===== src/rtl/agc_decode_pkg.sv =====
// Shared types for the AGC instruction decode sequencer.
// Op codes, address regions and default memory-map boundaries.
package agc_decode_pkg;

    localparam int REG_TOP_D  = 13;
    localparam int ROM_BASE_D = 'o2000;

    typedef enum logic [5:0] {
        OP_NOP, OP_TC, OP_RETURN, OP_EXTEND, OP_TCF,
        OP_DAS, OP_LXCH, OP_INCR, OP_ADS, OP_CA,
        OP_COM, OP_CS, OP_INDEX, OP_DXCH, OP_TS,
        OP_XCH, OP_AD, OP_MASK, OP_READ, OP_WRITE,
        OP_RAND, OP_WAND, OP_ROR, OP_WOR, OP_RXOR,
        OP_BZF, OP_DV, OP_QXCH, OP_AUG, OP_DIM,
        OP_DCA, OP_DCS, OP_SU, OP_BZMF, OP_MP
    } op_e;

    typedef enum logic [1:0] {
        RGN_REG, RGN_RAM, RGN_ROM
    } region_e;

    typedef enum logic {
        S_NORMAL, S_IDX_WAIT
    } state_e;

endpackage


===== src/rtl/agc_decode_seq_if.sv =====
// Fetch, INDEX operand and decode-to-execute signals.
// master drives the sequencer inputs, slave is the sequencer.
interface agc_decode_seq_if
    import agc_decode_pkg::*;
#(
    parameter int WORD_W = 15,
    parameter int ADDR_W = 12
);
    logic              in_valid;
    logic              in_ready;
    logic [WORD_W-1:0] in_instr;
    logic              idx_req;
    logic [ADDR_W-1:0] idx_addr;
    logic              idx_valid;
    logic [WORD_W-1:0] idx_data;
    logic              out_valid;
    logic              out_ready;
    logic [WORD_W-1:0] out_instr;
    op_e               out_op;
    logic              out_extra;
    region_e           out_region;
    logic              out_illegal;
    logic              flush;

    modport master (
        output in_valid, in_instr, idx_valid, idx_data,
        output out_ready, flush,
        input  in_ready, idx_req, idx_addr, out_valid,
        input  out_instr, out_op, out_extra, out_region,
        input  out_illegal
    );

    modport slave (
        input  in_valid, in_instr, idx_valid, idx_data,
        input  out_ready, flush,
        output in_ready, idx_req, idx_addr, out_valid,
        output out_instr, out_op, out_extra, out_region,
        output out_illegal
    );
endinterface


===== src/rtl/agc_op_lookup.sv =====
// Combinational opcode table: effective word plus extracode
// flag in, decoded op, illegal flag and address region out.
module agc_op_lookup
    import agc_decode_pkg::*;
#(
    parameter int WORD_W   = 15,
    parameter int ADDR_W   = 12,
    parameter int REG_TOP  = REG_TOP_D,
    parameter int ROM_BASE = ROM_BASE_D
) (
    input  logic [WORD_W-1:0] eff,
    input  logic              ext,
    output op_e               op,
    output logic              illegal,
    output region_e           region
);
    localparam logic [ADDR_W-1:0] REG_A = ADDR_W'(REG_TOP);
    localparam logic [ADDR_W-1:0] ROM_A = ADDR_W'(ROM_BASE);

    logic [2:0]        opc;
    logic [ADDR_W-1:0] addr;
    logic [1:0]        q;
    logic [2:0]        sel;
    logic              rom;

    assign opc  = eff[WORD_W-1 -: 3];
    assign addr = eff[ADDR_W-1:0];
    assign q    = addr[ADDR_W-1 -: 2];
    assign sel  = addr[ADDR_W-1 -: 3];
    assign rom  = (addr >= ROM_A);

    always_comb begin
        region = RGN_ROM;
        unique case (1'b1)
            (addr < REG_A):           region = RGN_REG;
            (addr >= REG_A) && !rom:  region = RGN_RAM;
            default:                  region = RGN_ROM;
        endcase
    end

    always_comb begin
        op      = OP_NOP;
        illegal = 1'b0;
        if (!ext) begin
            unique case (opc)
                3'd0: begin
                    unique case (eff[2:0])
                        3'd2:    op = OP_RETURN;
                        3'd6:    op = OP_EXTEND;
                        default: op = OP_TC;
                    endcase
                end
                3'd1: op = OP_TCF;
                3'd2: begin
                    unique case (q)
                        2'd0: op = OP_DAS;
                        2'd1: op = OP_LXCH;
                        2'd2: op = OP_INCR;
                        2'd3: op = OP_ADS;
                    endcase
                end
                3'd3: op = OP_CA;
                3'd4: op = (addr == '0) ? OP_COM : OP_CS;
                3'd5: begin
                    unique case (q)
                        2'd0: op = OP_INDEX;
                        2'd1: op = OP_DXCH;
                        2'd2: op = OP_TS;
                        2'd3: op = OP_XCH;
                    endcase
                end
                3'd6: op = OP_AD;
                3'd7: op = OP_MASK;
            endcase
        end else begin
            unique case (opc)
                3'd0: begin
                    unique case (sel)
                        3'd0: op = OP_READ;
                        3'd1: op = OP_WRITE;
                        3'd2: op = OP_RAND;
                        3'd3: op = OP_WAND;
                        3'd4: op = OP_ROR;
                        3'd5: op = OP_WOR;
                        3'd6: op = OP_RXOR;
                        3'd7: illegal = 1'b1;
                    endcase
                end
                3'd1: op = rom ? OP_BZF : OP_DV;
                3'd2: begin
                    unique case (q)
                        2'd0: illegal = 1'b1;
                        2'd1: op = OP_QXCH;
                        2'd2: op = OP_AUG;
                        2'd3: op = OP_DIM;
                    endcase
                end
                3'd3: op = OP_DCA;
                3'd4: op = OP_DCS;
                3'd5: op = OP_INDEX;
                3'd6: op = rom ? OP_BZMF : OP_SU;
                3'd7: op = OP_MP;
            endcase
        end
    end
endmodule


===== src/rtl/agc_decode_seq.sv =====
// AGC decode sequencer: folds EXTEND and INDEX prefixes into
// the following word and hands decoded ops to execute.
module agc_decode_seq
    import agc_decode_pkg::*;
#(
    parameter int WORD_W   = 15,
    parameter int ADDR_W   = 12,
    parameter int REG_TOP  = REG_TOP_D,
    parameter int ROM_BASE = ROM_BASE_D
) (
    input logic             clock,
    input logic             rst_l,
    agc_decode_seq_if.slave bus
);
    state_e            state, state_nx;
    logic              ext, idx_pend, idx_req_q;
    logic [WORD_W-1:0] idx_val, eff;
    op_e               lk_op;
    logic              lk_ill;
    region_e           lk_rgn;
    logic              accept, is_ext, is_idx;

    assign eff    = idx_pend ? bus.in_instr + idx_val
                             : bus.in_instr;
    assign accept = bus.in_valid && bus.in_ready;
    assign is_ext = (lk_op == OP_EXTEND);
    assign is_idx = (lk_op == OP_INDEX);

    agc_op_lookup #(
        .WORD_W  (WORD_W),
        .ADDR_W  (ADDR_W),
        .REG_TOP (REG_TOP),
        .ROM_BASE(ROM_BASE)
    ) u_lookup (
        .eff    (eff),
        .ext    (ext),
        .op     (lk_op),
        .illegal(lk_ill),
        .region (lk_rgn)
    );

    always_ff @(posedge clock or negedge rst_l) begin
        if (!rst_l) state <= S_NORMAL;
        else        state <= state_nx;
    end

    always_comb begin
        state_nx = state;
        if (bus.flush) begin
            state_nx = S_NORMAL;
        end else begin
            unique case (state)
                S_NORMAL:
                    if (accept && is_idx) state_nx = S_IDX_WAIT;
                S_IDX_WAIT:
                    if (bus.idx_valid) state_nx = S_NORMAL;
            endcase
        end
    end

    always_comb begin
        bus.in_ready = !bus.flush && (state == S_NORMAL)
                     && (!bus.out_valid || bus.out_ready);
        bus.idx_req  = idx_req_q && !bus.flush;
    end

    // Prefix state and output register; flush overrides everything.
    always_ff @(posedge clock or negedge rst_l) begin
        if (!rst_l) begin
            ext             <= 1'b0;
            idx_pend        <= 1'b0;
            idx_val         <= '0;
            idx_req_q       <= 1'b0;
            bus.idx_addr    <= '0;
            bus.out_valid   <= 1'b0;
            bus.out_instr   <= '0;
            bus.out_op      <= OP_NOP;
            bus.out_extra   <= 1'b0;
            bus.out_region  <= RGN_REG;
            bus.out_illegal <= 1'b0;
        end else if (bus.flush) begin
            ext           <= 1'b0;
            idx_pend      <= 1'b0;
            idx_req_q     <= 1'b0;
            bus.out_valid <= 1'b0;
        end else begin
            idx_req_q <= 1'b0;
            if (state == S_IDX_WAIT && bus.idx_valid) begin
                idx_val  <= bus.idx_data;
                idx_pend <= 1'b1;
            end
            if (bus.out_valid && bus.out_ready)
                bus.out_valid <= 1'b0;
            if (accept) begin
                if (is_ext) begin
                    ext      <= 1'b1;
                    idx_pend <= 1'b0;
                end else if (is_idx) begin
                    idx_req_q    <= 1'b1;
                    bus.idx_addr <= eff[ADDR_W-1:0];
                    idx_pend     <= 1'b0;
                end else begin
                    bus.out_valid   <= 1'b1;
                    bus.out_instr   <= eff;
                    bus.out_op      <= lk_ill ? OP_NOP : lk_op;
                    bus.out_extra   <= ext;
                    bus.out_region  <= lk_rgn;
                    bus.out_illegal <= lk_ill;
                    ext             <= 1'b0;
                    idx_pend        <= 1'b0;
                end
            end
        end
    end
endmodule


===== src/flat_wrapper.sv =====
// flat-port wrapper written by rule: the top's interface ports become plain ports
module agc_decode_seq_flat import agc_decode_pkg::*;
#(
    parameter int WORD_W   = 15,
    parameter int ADDR_W   = 12,
    parameter int REG_TOP  = REG_TOP_D,
    parameter int ROM_BASE = ROM_BASE_D
)
  (clock, rst_l, bus_in_valid, bus_in_instr, bus_idx_valid, bus_idx_data, bus_out_ready, bus_flush, bus_in_ready, bus_idx_req, bus_idx_addr, bus_out_valid, bus_out_instr, bus_out_op, bus_out_extra, bus_out_region, bus_out_illegal);
  agc_decode_seq_if #(.WORD_W(WORD_W), .ADDR_W(ADDR_W)) bus_i ();
  input logic clock;
  input logic rst_l;
  input wire logic [$bits(bus_i.in_valid)-1:0] bus_in_valid;
  input wire logic [$bits(bus_i.in_instr)-1:0] bus_in_instr;
  input wire logic [$bits(bus_i.idx_valid)-1:0] bus_idx_valid;
  input wire logic [$bits(bus_i.idx_data)-1:0] bus_idx_data;
  input wire logic [$bits(bus_i.out_ready)-1:0] bus_out_ready;
  input wire logic [$bits(bus_i.flush)-1:0] bus_flush;
  output wire logic [$bits(bus_i.in_ready)-1:0] bus_in_ready;
  output wire logic [$bits(bus_i.idx_req)-1:0] bus_idx_req;
  output wire logic [$bits(bus_i.idx_addr)-1:0] bus_idx_addr;
  output wire logic [$bits(bus_i.out_valid)-1:0] bus_out_valid;
  output wire logic [$bits(bus_i.out_instr)-1:0] bus_out_instr;
  output wire logic [$bits(bus_i.out_op)-1:0] bus_out_op;
  output wire logic [$bits(bus_i.out_extra)-1:0] bus_out_extra;
  output wire logic [$bits(bus_i.out_region)-1:0] bus_out_region;
  output wire logic [$bits(bus_i.out_illegal)-1:0] bus_out_illegal;
  assign bus_i.in_valid = bus_in_valid;
  assign bus_i.in_instr = bus_in_instr;
  assign bus_i.idx_valid = bus_idx_valid;
  assign bus_i.idx_data = bus_idx_data;
  assign bus_i.out_ready = bus_out_ready;
  assign bus_i.flush = bus_flush;
  assign bus_in_ready = bus_i.in_ready;
  assign bus_idx_req = bus_i.idx_req;
  assign bus_idx_addr = bus_i.idx_addr;
  assign bus_out_valid = bus_i.out_valid;
  assign bus_out_instr = bus_i.out_instr;
  assign bus_out_op = bus_i.out_op;
  assign bus_out_extra = bus_i.out_extra;
  assign bus_out_region = bus_i.out_region;
  assign bus_out_illegal = bus_i.out_illegal;
  agc_decode_seq #(.WORD_W(WORD_W), .ADDR_W(ADDR_W), .REG_TOP(REG_TOP), .ROM_BASE(ROM_BASE)) u_core (.clock(clock), .rst_l(rst_l), .bus(bus_i));
endmodule

===== config.mk =====
export PLATFORM = ihp-sg13g2
export DESIGN_NAME = agc_decode_seq_flat
export DESIGN_NICKNAME = d
export VERILOG_FILES = /design/src/rtl/agc_decode_pkg.sv /design/src/rtl/agc_decode_seq_if.sv /design/src/rtl/agc_op_lookup.sv /design/src/rtl/agc_decode_seq.sv /design/src/flat_wrapper.sv
export SDC_FILE = /design/constraint.sdc
export NUM_CORES = 1
export LEC_CHECK = 0
export ABC_AREA = 1
export BUFFER_PORTS_ARGS = -buffer_cell sg13g2_buf_2
export CELL_PAD_IN_SITES_DETAIL_PLACEMENT = 1
export CELL_PAD_IN_SITES_GLOBAL_PLACEMENT = 1
export CORE_ASPECT_RATIO = 1.1
export CORE_MARGIN = 25
export CORE_UTILIZATION = 30
export CTS_CLUSTER_DIAMETER = 150
export DETAILED_ROUTE_END_ITERATION = 12
export PLACE_DENSITY = 0.67
export REMOVE_ABC_BUFFERS = 1
export SLEW_MARGIN = 20
export SYNTH_ARGS = -nofsm -noshare
export SYNTH_HDL_FRONTEND = slang
export SYNTH_SLANG_ARGS = --single-unit

===== constraint.sdc =====
create_clock -name clock -period 4.2 [get_ports clock]
set_clock_uncertainty 0.05 [all_clocks]
set_input_delay 1.26 -clock clock [delete_from_list [all_inputs] [get_ports clock]]
set_output_delay 1.26 -clock clock [all_outputs]
set_load 0.01 [all_outputs]

# --- After elaboration in Yosys (flattened, before gate mapping) ---
# Index checks and enable logic that the tools add are counted.
# W data, S select, Z words.
word_totals:
  output_inout_bits: 40
  elab_cells: 102
  input_bits: 36
  ff_bits: 57
op_classes:
  order_cmp: 3
  eq_ne: 22
  muxes: 38
  add_sub_neg: 1
  reduce_logical: 22
  bitwise: 4
op_table:
  columns: ["cell", "count"]
  rows:
  - ["$pmux W6 S8", 2]
  - ["$pmux W6 S4", 2]
  - ["$pmux W5 S7", 1]
  - ["$eq A3 B3 Y1 const B", 9]
  - ["$mux W1", 24]
  - ["$add A15 B15 Y15", 1]
  - ["$eq A3 B2 Y1 const B", 5]
  - ["$mux W15", 1]
  - ["$pmux W5 S3", 1]
  - ["$ge A12 B11 Y1 const B", 1]
  - ["$ge A12 B4 Y1 const B", 1]
  - ["$logic_not A12 Y1", 1]
  - ["$lt A12 B4 Y1 const B", 1]
  - ["$mux W6", 2]
  - ["$logic_and A1 B1 Y1", 8]
  - ["$pmux W2 S2", 2]
  - ["$reduce_and A4 Y1", 2]
  - ["$eq A3 B1 Y1 const B", 2]
  - ["$eq A6 B2 Y1 const B", 1]
  - ["$eq A6 B4 Y1 const B", 1]
  - ["$logic_not A3 Y1", 2]
  - ["$eq A2 B2 Y1 const B", 2]
  - ["$not A1 Y1", 4]
  - ["$pmux W1 S2", 2]
  - ["9 further kinds", 12]

# --- Depth between registers and ports, before layout ---
logic_depth:
  depth_word: 11
  mapped_depth: 36
  depth_no_buf: 32

# --- By module ---
# A second synthesis with hierarchy kept.
hier_totals:
  cells_unflattened: 443
  area_unflattened_um2: 6083.6
by_module_without_submodules:
  columns: ["module", "area_each_um2", "cells_per_inst", "seq_area_each_um2", "n_inst"]
  rows:
  - ["agc_decode_seq", 5339.8, 353, 2792.4, 1]
  - ["agc_op_lookup", 743.8, 90, 0.0, 1]

# --- Worst setup path after synthesis ---
# No wires, ideal clock.
synth_timing:
  path_type: "input to register"
  start: "in bus_in_instr[0]"
  end: "reg, netlist name u_core.bus.idx_addr[5]"
  t_arrival_ns: 3.478
  setup_slack_ns: 0.545
  setup_ns: 0.126
  n_path_buf: 4
  t_required_ns: 4.024
  stages: 33
  cell_sequence: "nand2_2 o21ai_1 nand2_1 nand2_2 nand2_2 nand2_2 nand2_2 nand2_2 nand3_1 nand2_1 nand3_1 nand2_2 nand3_1 nand2_2 nand2_2 nand2_2 nand2_2 nand2_2 nand3_1 nand2_2 nand2_2 buf_8 nor2_2 a21o_1 nand2_2 a21oi_2 nand3_1 buf_8 nor2b_2 buf_8 buf_8 nand2_1 o21ai_1"
synth_between:
  elab_chain_cells: 9
  elab_cells_between_ends: 40
  classes_between: "1 x add/sub; 1 x order compare; 20 x eq/ne; 12 x mux; 1 x bitwise; 5 x reduce/logical"
synth_rtl:
  columns: ["element", "line", "text"]
  rows:
  - ["from (decl)", "flat_wrapper.sv:14", "input wire logic [$bits(bus_i.in_instr)-1:0] bus_in_instr;"]
  - ["$add A15 B15 Y15", "agc_decode_seq.sv:23", "assign eff = idx_pend ? bus.in_instr + idx_val"]
  - ["$mux W15 *", "agc_decode_seq.sv:23", null]
  - ["$ge A12 B11 Y1, or another cell as far along", "agc_op_lookup.sv:30", "assign rom = (addr >= ROM_A);"]
  - ["$mux W1, or another cell as far along", "agc_op_lookup.sv:101", "3'd6: op = rom ? OP_BZMF : OP_SU;"]
  - ["$pmux W6 S8, on equally long branches", "agc_op_lookup.sv:76, agc_op_lookup.sv:45", null]
  - ["$mux W6", "agc_op_lookup.sv:44", "if (!ext) begin"]
  - ["$eq A6 B2 Y1", "agc_decode_seq.sv:26", "assign is_ext = (lk_op == OP_EXTEND);"]
  - ["$not A1 Y1 (no source line)", null, null]
  - ["$reduce_and A4 Y1 (no source line)", null, null]
# Every way passes the cells marked *; elsewhere a longest branch is shown, timed or not. The select of a mux whose other input is x is not followed.
# A chain may end at the register's enable or synchronous reset.

# --- Worst setup path after layout ---
layout_timing:
  start: "in bus_in_instr[0]"
  end: "reg, netlist name u_core.bus.out_instr[12]"
layout_between:
  elab_chain_cells: 9
  elab_cells_between_ends: 41
  classes_between: "1 x add/sub; 1 x order compare; 20 x eq/ne; 12 x mux; 2 x bitwise; 5 x reduce/logical"
layout_rtl:
  columns: ["element", "line"]
  rows:
  - ["$add A15 B15 Y15", "agc_decode_seq.sv:23"]
  - ["$mux W15 *", "agc_decode_seq.sv:23"]
  - ["$ge A12 B11 Y1, or another cell as far along", "agc_op_lookup.sv:30"]
  - ["$mux W1, or another cell as far along", "agc_op_lookup.sv:101"]
  - ["$pmux W6 S8, on equally long branches", "agc_op_lookup.sv:76, agc_op_lookup.sv:45"]
  - ["$mux W6", "agc_op_lookup.sv:44"]
  - ["$eq A6 B4 Y1 / $eq A6 B2 Y1 (equally long branches)", "agc_decode_seq.sv:27, agc_decode_seq.sv:26"]
  - ["$not A1 Y1 (no source line)", null]
  - ["$reduce_and A4 Y1 (no source line)", null]
# Marks and branches as above.

==> impl_metrics.json <==
{
  "status": "complete, but fails checks",
  "violations": "max-fanout violations",
  "wl_mm": 16.1,
  "dp_hpwl_mm": 13.2,
  "min_period_over_period_pct": 92.4,
  "wl_metal3_mm": 6.75,
  "r2r_cells": 34,
  "postCtsHoldBufs": 0,
  "r2r_end": "u_core.bus.out_instr[12]$_DFFE_PN0P_",
  "root_buffer": "buf_8",
  "gr-usage-all-layers_pct": 5.49,
  "post-route-min-period_ns": 3.88,
  "p_int_mw": 1.54,
  "worstPathRequired_ns": 4.33,
  "synth_seq_cells": 57,
  "drv_fanout": 1,
  "cts_sinks": 57,
  "postSynthAreaPerCell_um2": 13.6,
  "htreeDepth": 4,
  "p_total_mw": 1.95,
  "critPathMaxStageDelay_ns": 0.20,
  "start_kind": "primary input",
  "final_cell_mix": "114 x nand2_1, 79 x buf_2, 61 x inv_1, 57 x dfrbpq_1, 49 x nor2_1",
  "viasPerCell": 5.51,
  "crit_family": "simple AND/OR/NAND/NOR gates",
  "final_common_cell": "nand2_1",
  "place.gp.congestion": 0.482,
  "peakVddDrop_uv": 1350,
  "synth_area_leaders": "dfrbpq_1 41%, nand2_1 12%, nand2_2 7.2%, nor2_1 5.2%, inv_1 4.3%",
  "io_pins": 76,
  "grt_pass1_wl_mm": 25.0,
  "metal4_length_um": 153,
  "dp_slack_ns": 0.0180,
  "diodes": 0,
  "muxShareOfSynthArea_pct": 2.39,
  "via_count": 3421,
  "worst_pin_slew_ns": 0.308,
  "wl_metal2_mm": 9.14,
  "portBuffers": 75,
  "n_tap_cell": 0,
  "clock_latency_ns": 0.29,
  "routedWlPerCell_um": 25.9,
  "synth_ff_type": "dfrbpq_1",
  "synth_compound_area_share_pct": 7.37,
  "pwr-share-comb_pct": 13.6,
  "whs_path_depth": 2,
  "arrival_ns": 4.01,
  "maxSlewHeadroom_pct": 87.7,
  "hold_end": "u_core.bus.out_op[2]$_DFFE_PN0P_",
  "drtIter0Drc": 157,
  "synthToLayoutAreaGrowth_pct": 21.6,
  "pwr-share-seq_pct": 45.6,
  "crit_type": "primary input to flop",
  "hp-start": "u_core.bus.out_op[2]$_DFFE_PN0P_",
  "clock_power_share_pct": 40.9,
  "r2r_slack_ns": 1.14,
  "synth.distinct_cells": 29,
  "stdcell_area_um2": 8290,
  "drive_gt1_share_pct": 25.4,
  "synth_area_um2": 6820,
  "leakage_nw": 851,
  "drv_slew": 0,
  "antenna_found_initial": 0,
  "regArea_um2": 2790,
  "cp_max_fo": 8,
  "rsz0062_at_grt": "true",
  "multi_input_area_um2": 3380,
  "yosys.area_share.simple_pct": 37.4,
  "setup_tns_ns": 0,
  "r2r-start": "u_core.idx_val[0]$_DFFE_PN0P_",
  "yosys.area.top_type_share_pct": 41.0,
  "ant_nets": 0,
  "start_util_pct": 30.8,
  "nFillCells": 1679,
  "yosysTopAreaCell": "dfrbpq_1",
  "hold_violations": 0,
  "dieArea_um2": 40300,
  "cpMostUsedCell": "nand2_2",
  "synth_comb_area_leader": "simple AND/OR/NAND/NOR gates",
  "endpoint_kind": "flop",
  "dr.pass1.iters": 4,
  "die_y_um": 208,
  "grt_start_max_net_pins": 17,
  "p_sw_uw": 405,
  "power_density_nw_per_um2": 235,
  "core_area_um2": 22200,
  "grt_pass1_vias": 3740,
  "fin_ws_ns": 0.320,
  "synth_xor_area_share_pct": 2.34,
  "cp_num_buf_inv": 4,
  "crit_slowest_cell": "buf_1",
  "cts_tree": "built",
  "max-cap-violations": 0,
  "yosys_warnings": 1,
  "holdWs_ns": 0.239,
  "grt_overflow_total": 0,
  "setup_viol": 0,
  "cts_buffers": 17,
  "min_path_type": "flop to flop",
  "placed_area_um2": 7470,
  "fp.dieW_um": 194,
  "synth_cells": 500,
  "switching_share_pct": 20.8,
  "cts_buffer_depth": 2,
  "synth_seq_area_share_pct": 41.0,
  "nets": 652,
  "num_rows": 41,
  "clk_pin_slew_ns": 0.03,
  "max_freq_mhz": 258,
  "drc": 0
}
worst max-delay path by stage:
stage,slack (ns),from,to,cells after the start
finish,0.32,bus_in_instr[0],u_core.bus.out_instr[12]$_DFFE_PN0P_,35
detailed placement,0.02,bus_in_instr[0],u_core.bus.out_instr[3]$_DFFE_PN0P_,35
global placement,0.12,bus_in_instr[0],u_core.bus.out_instr[8]$_DFFE_PN0P_,31
CTS,0.31,bus_in_instr[0],u_core.bus.out_instr[3]$_DFFE_PN0P_,35
floorplan,-0.37,bus_in_instr[0],u_core.bus.out_instr[10]$_DFFE_PN0P_,29
global route,-0.02,bus_in_instr[0],u_core.bus.idx_addr[8]$_DFFE_PN0P_,31
timing repair:
item,4_1_cts,5_1_grt
resized for setup,0,2
setup buffers,0,4
setup endpoints to repair,0,10
power groups by stage:
stage	clock, mW	combinational (mW)	sequential [mW]
finish	0.795	0.264	0.886
CTS	0.809	0.272	0.889
floorplan	0	0.122	0.899
global route	0.838	0.299	0.895
global placement	0	0.265	0.892
detailed placement	0	0.269	0.894
worst min-delay path: cells and delay by family, from the launching register on:
family           cells  cell delay (ns)
DFF                  1             0.18
and+or+nand+nor      2             0.08
layer usage:
layer,GRT usage (%),up-vias,share of wire (%)
Metal1,-,1874,-
Metal2,14.3,1519,57
Metal3,8.32,26,42
Metal4,0.0557,2,0.95
Metal5,0,-,0.19
synthesized netlist by cell type (5+ instances only):
master / number
mux2_1: 9
xnor2_1: 5
nor2_1: 49
o21ai_1: 10
a21o_1: 8
nand3_1: 32
dfrbpq_1: 57
nand2_2: 45
a21oi_2: 7
xor2_1: 6
inv_1: 54
nor2b_1: 8
nand2_1: 114
nand4_1: 23
a21oi_1: 23
nor3_1: 8
buf_1: 11
buf_8: 6
cell type report:
class | count | share of cell area (%)
clock buffer | 17 | 9.04
clock inverter | 7 | 0.459
inverter | 55 | 3.63
multi-input combinational | 365 | 40.7
sequential | 57 | 33.7
timing repair buffer | 120 | 12.5
cells by family after synthesis:
logic type	count (synthesis)
flops	57
simple gates	297
compound gates	48
mux	9
buf+inv	78
xor+xnor	11
sequential cells by signal (all words and copies together) (netlist names):
register,flops
u_core.bus.out_extra,1
u_core.bus.out_region,2
u_core.bus.out_instr,15
u_core.bus.out_op,6
u_core.bus.out_valid,1
u_core.idx_val,15
u_core.ext,1
u_core.bus.idx_addr,12
u_core.state,1
u_core.bus.out_illegal,1
u_core.idx_pend,1
u_core.idx_req_q,1
metrics by stage:
step	utilization, %	std cells
5_1_grt	37.4	621
4_1_cts	37.3	617
3_5_place_dp	33.7	593
6_report	37.4	621
2_1_floorplan	-	477
3_3_place_gp	33.7	593
Note: power is estimated with default switching activity, not from simulation.
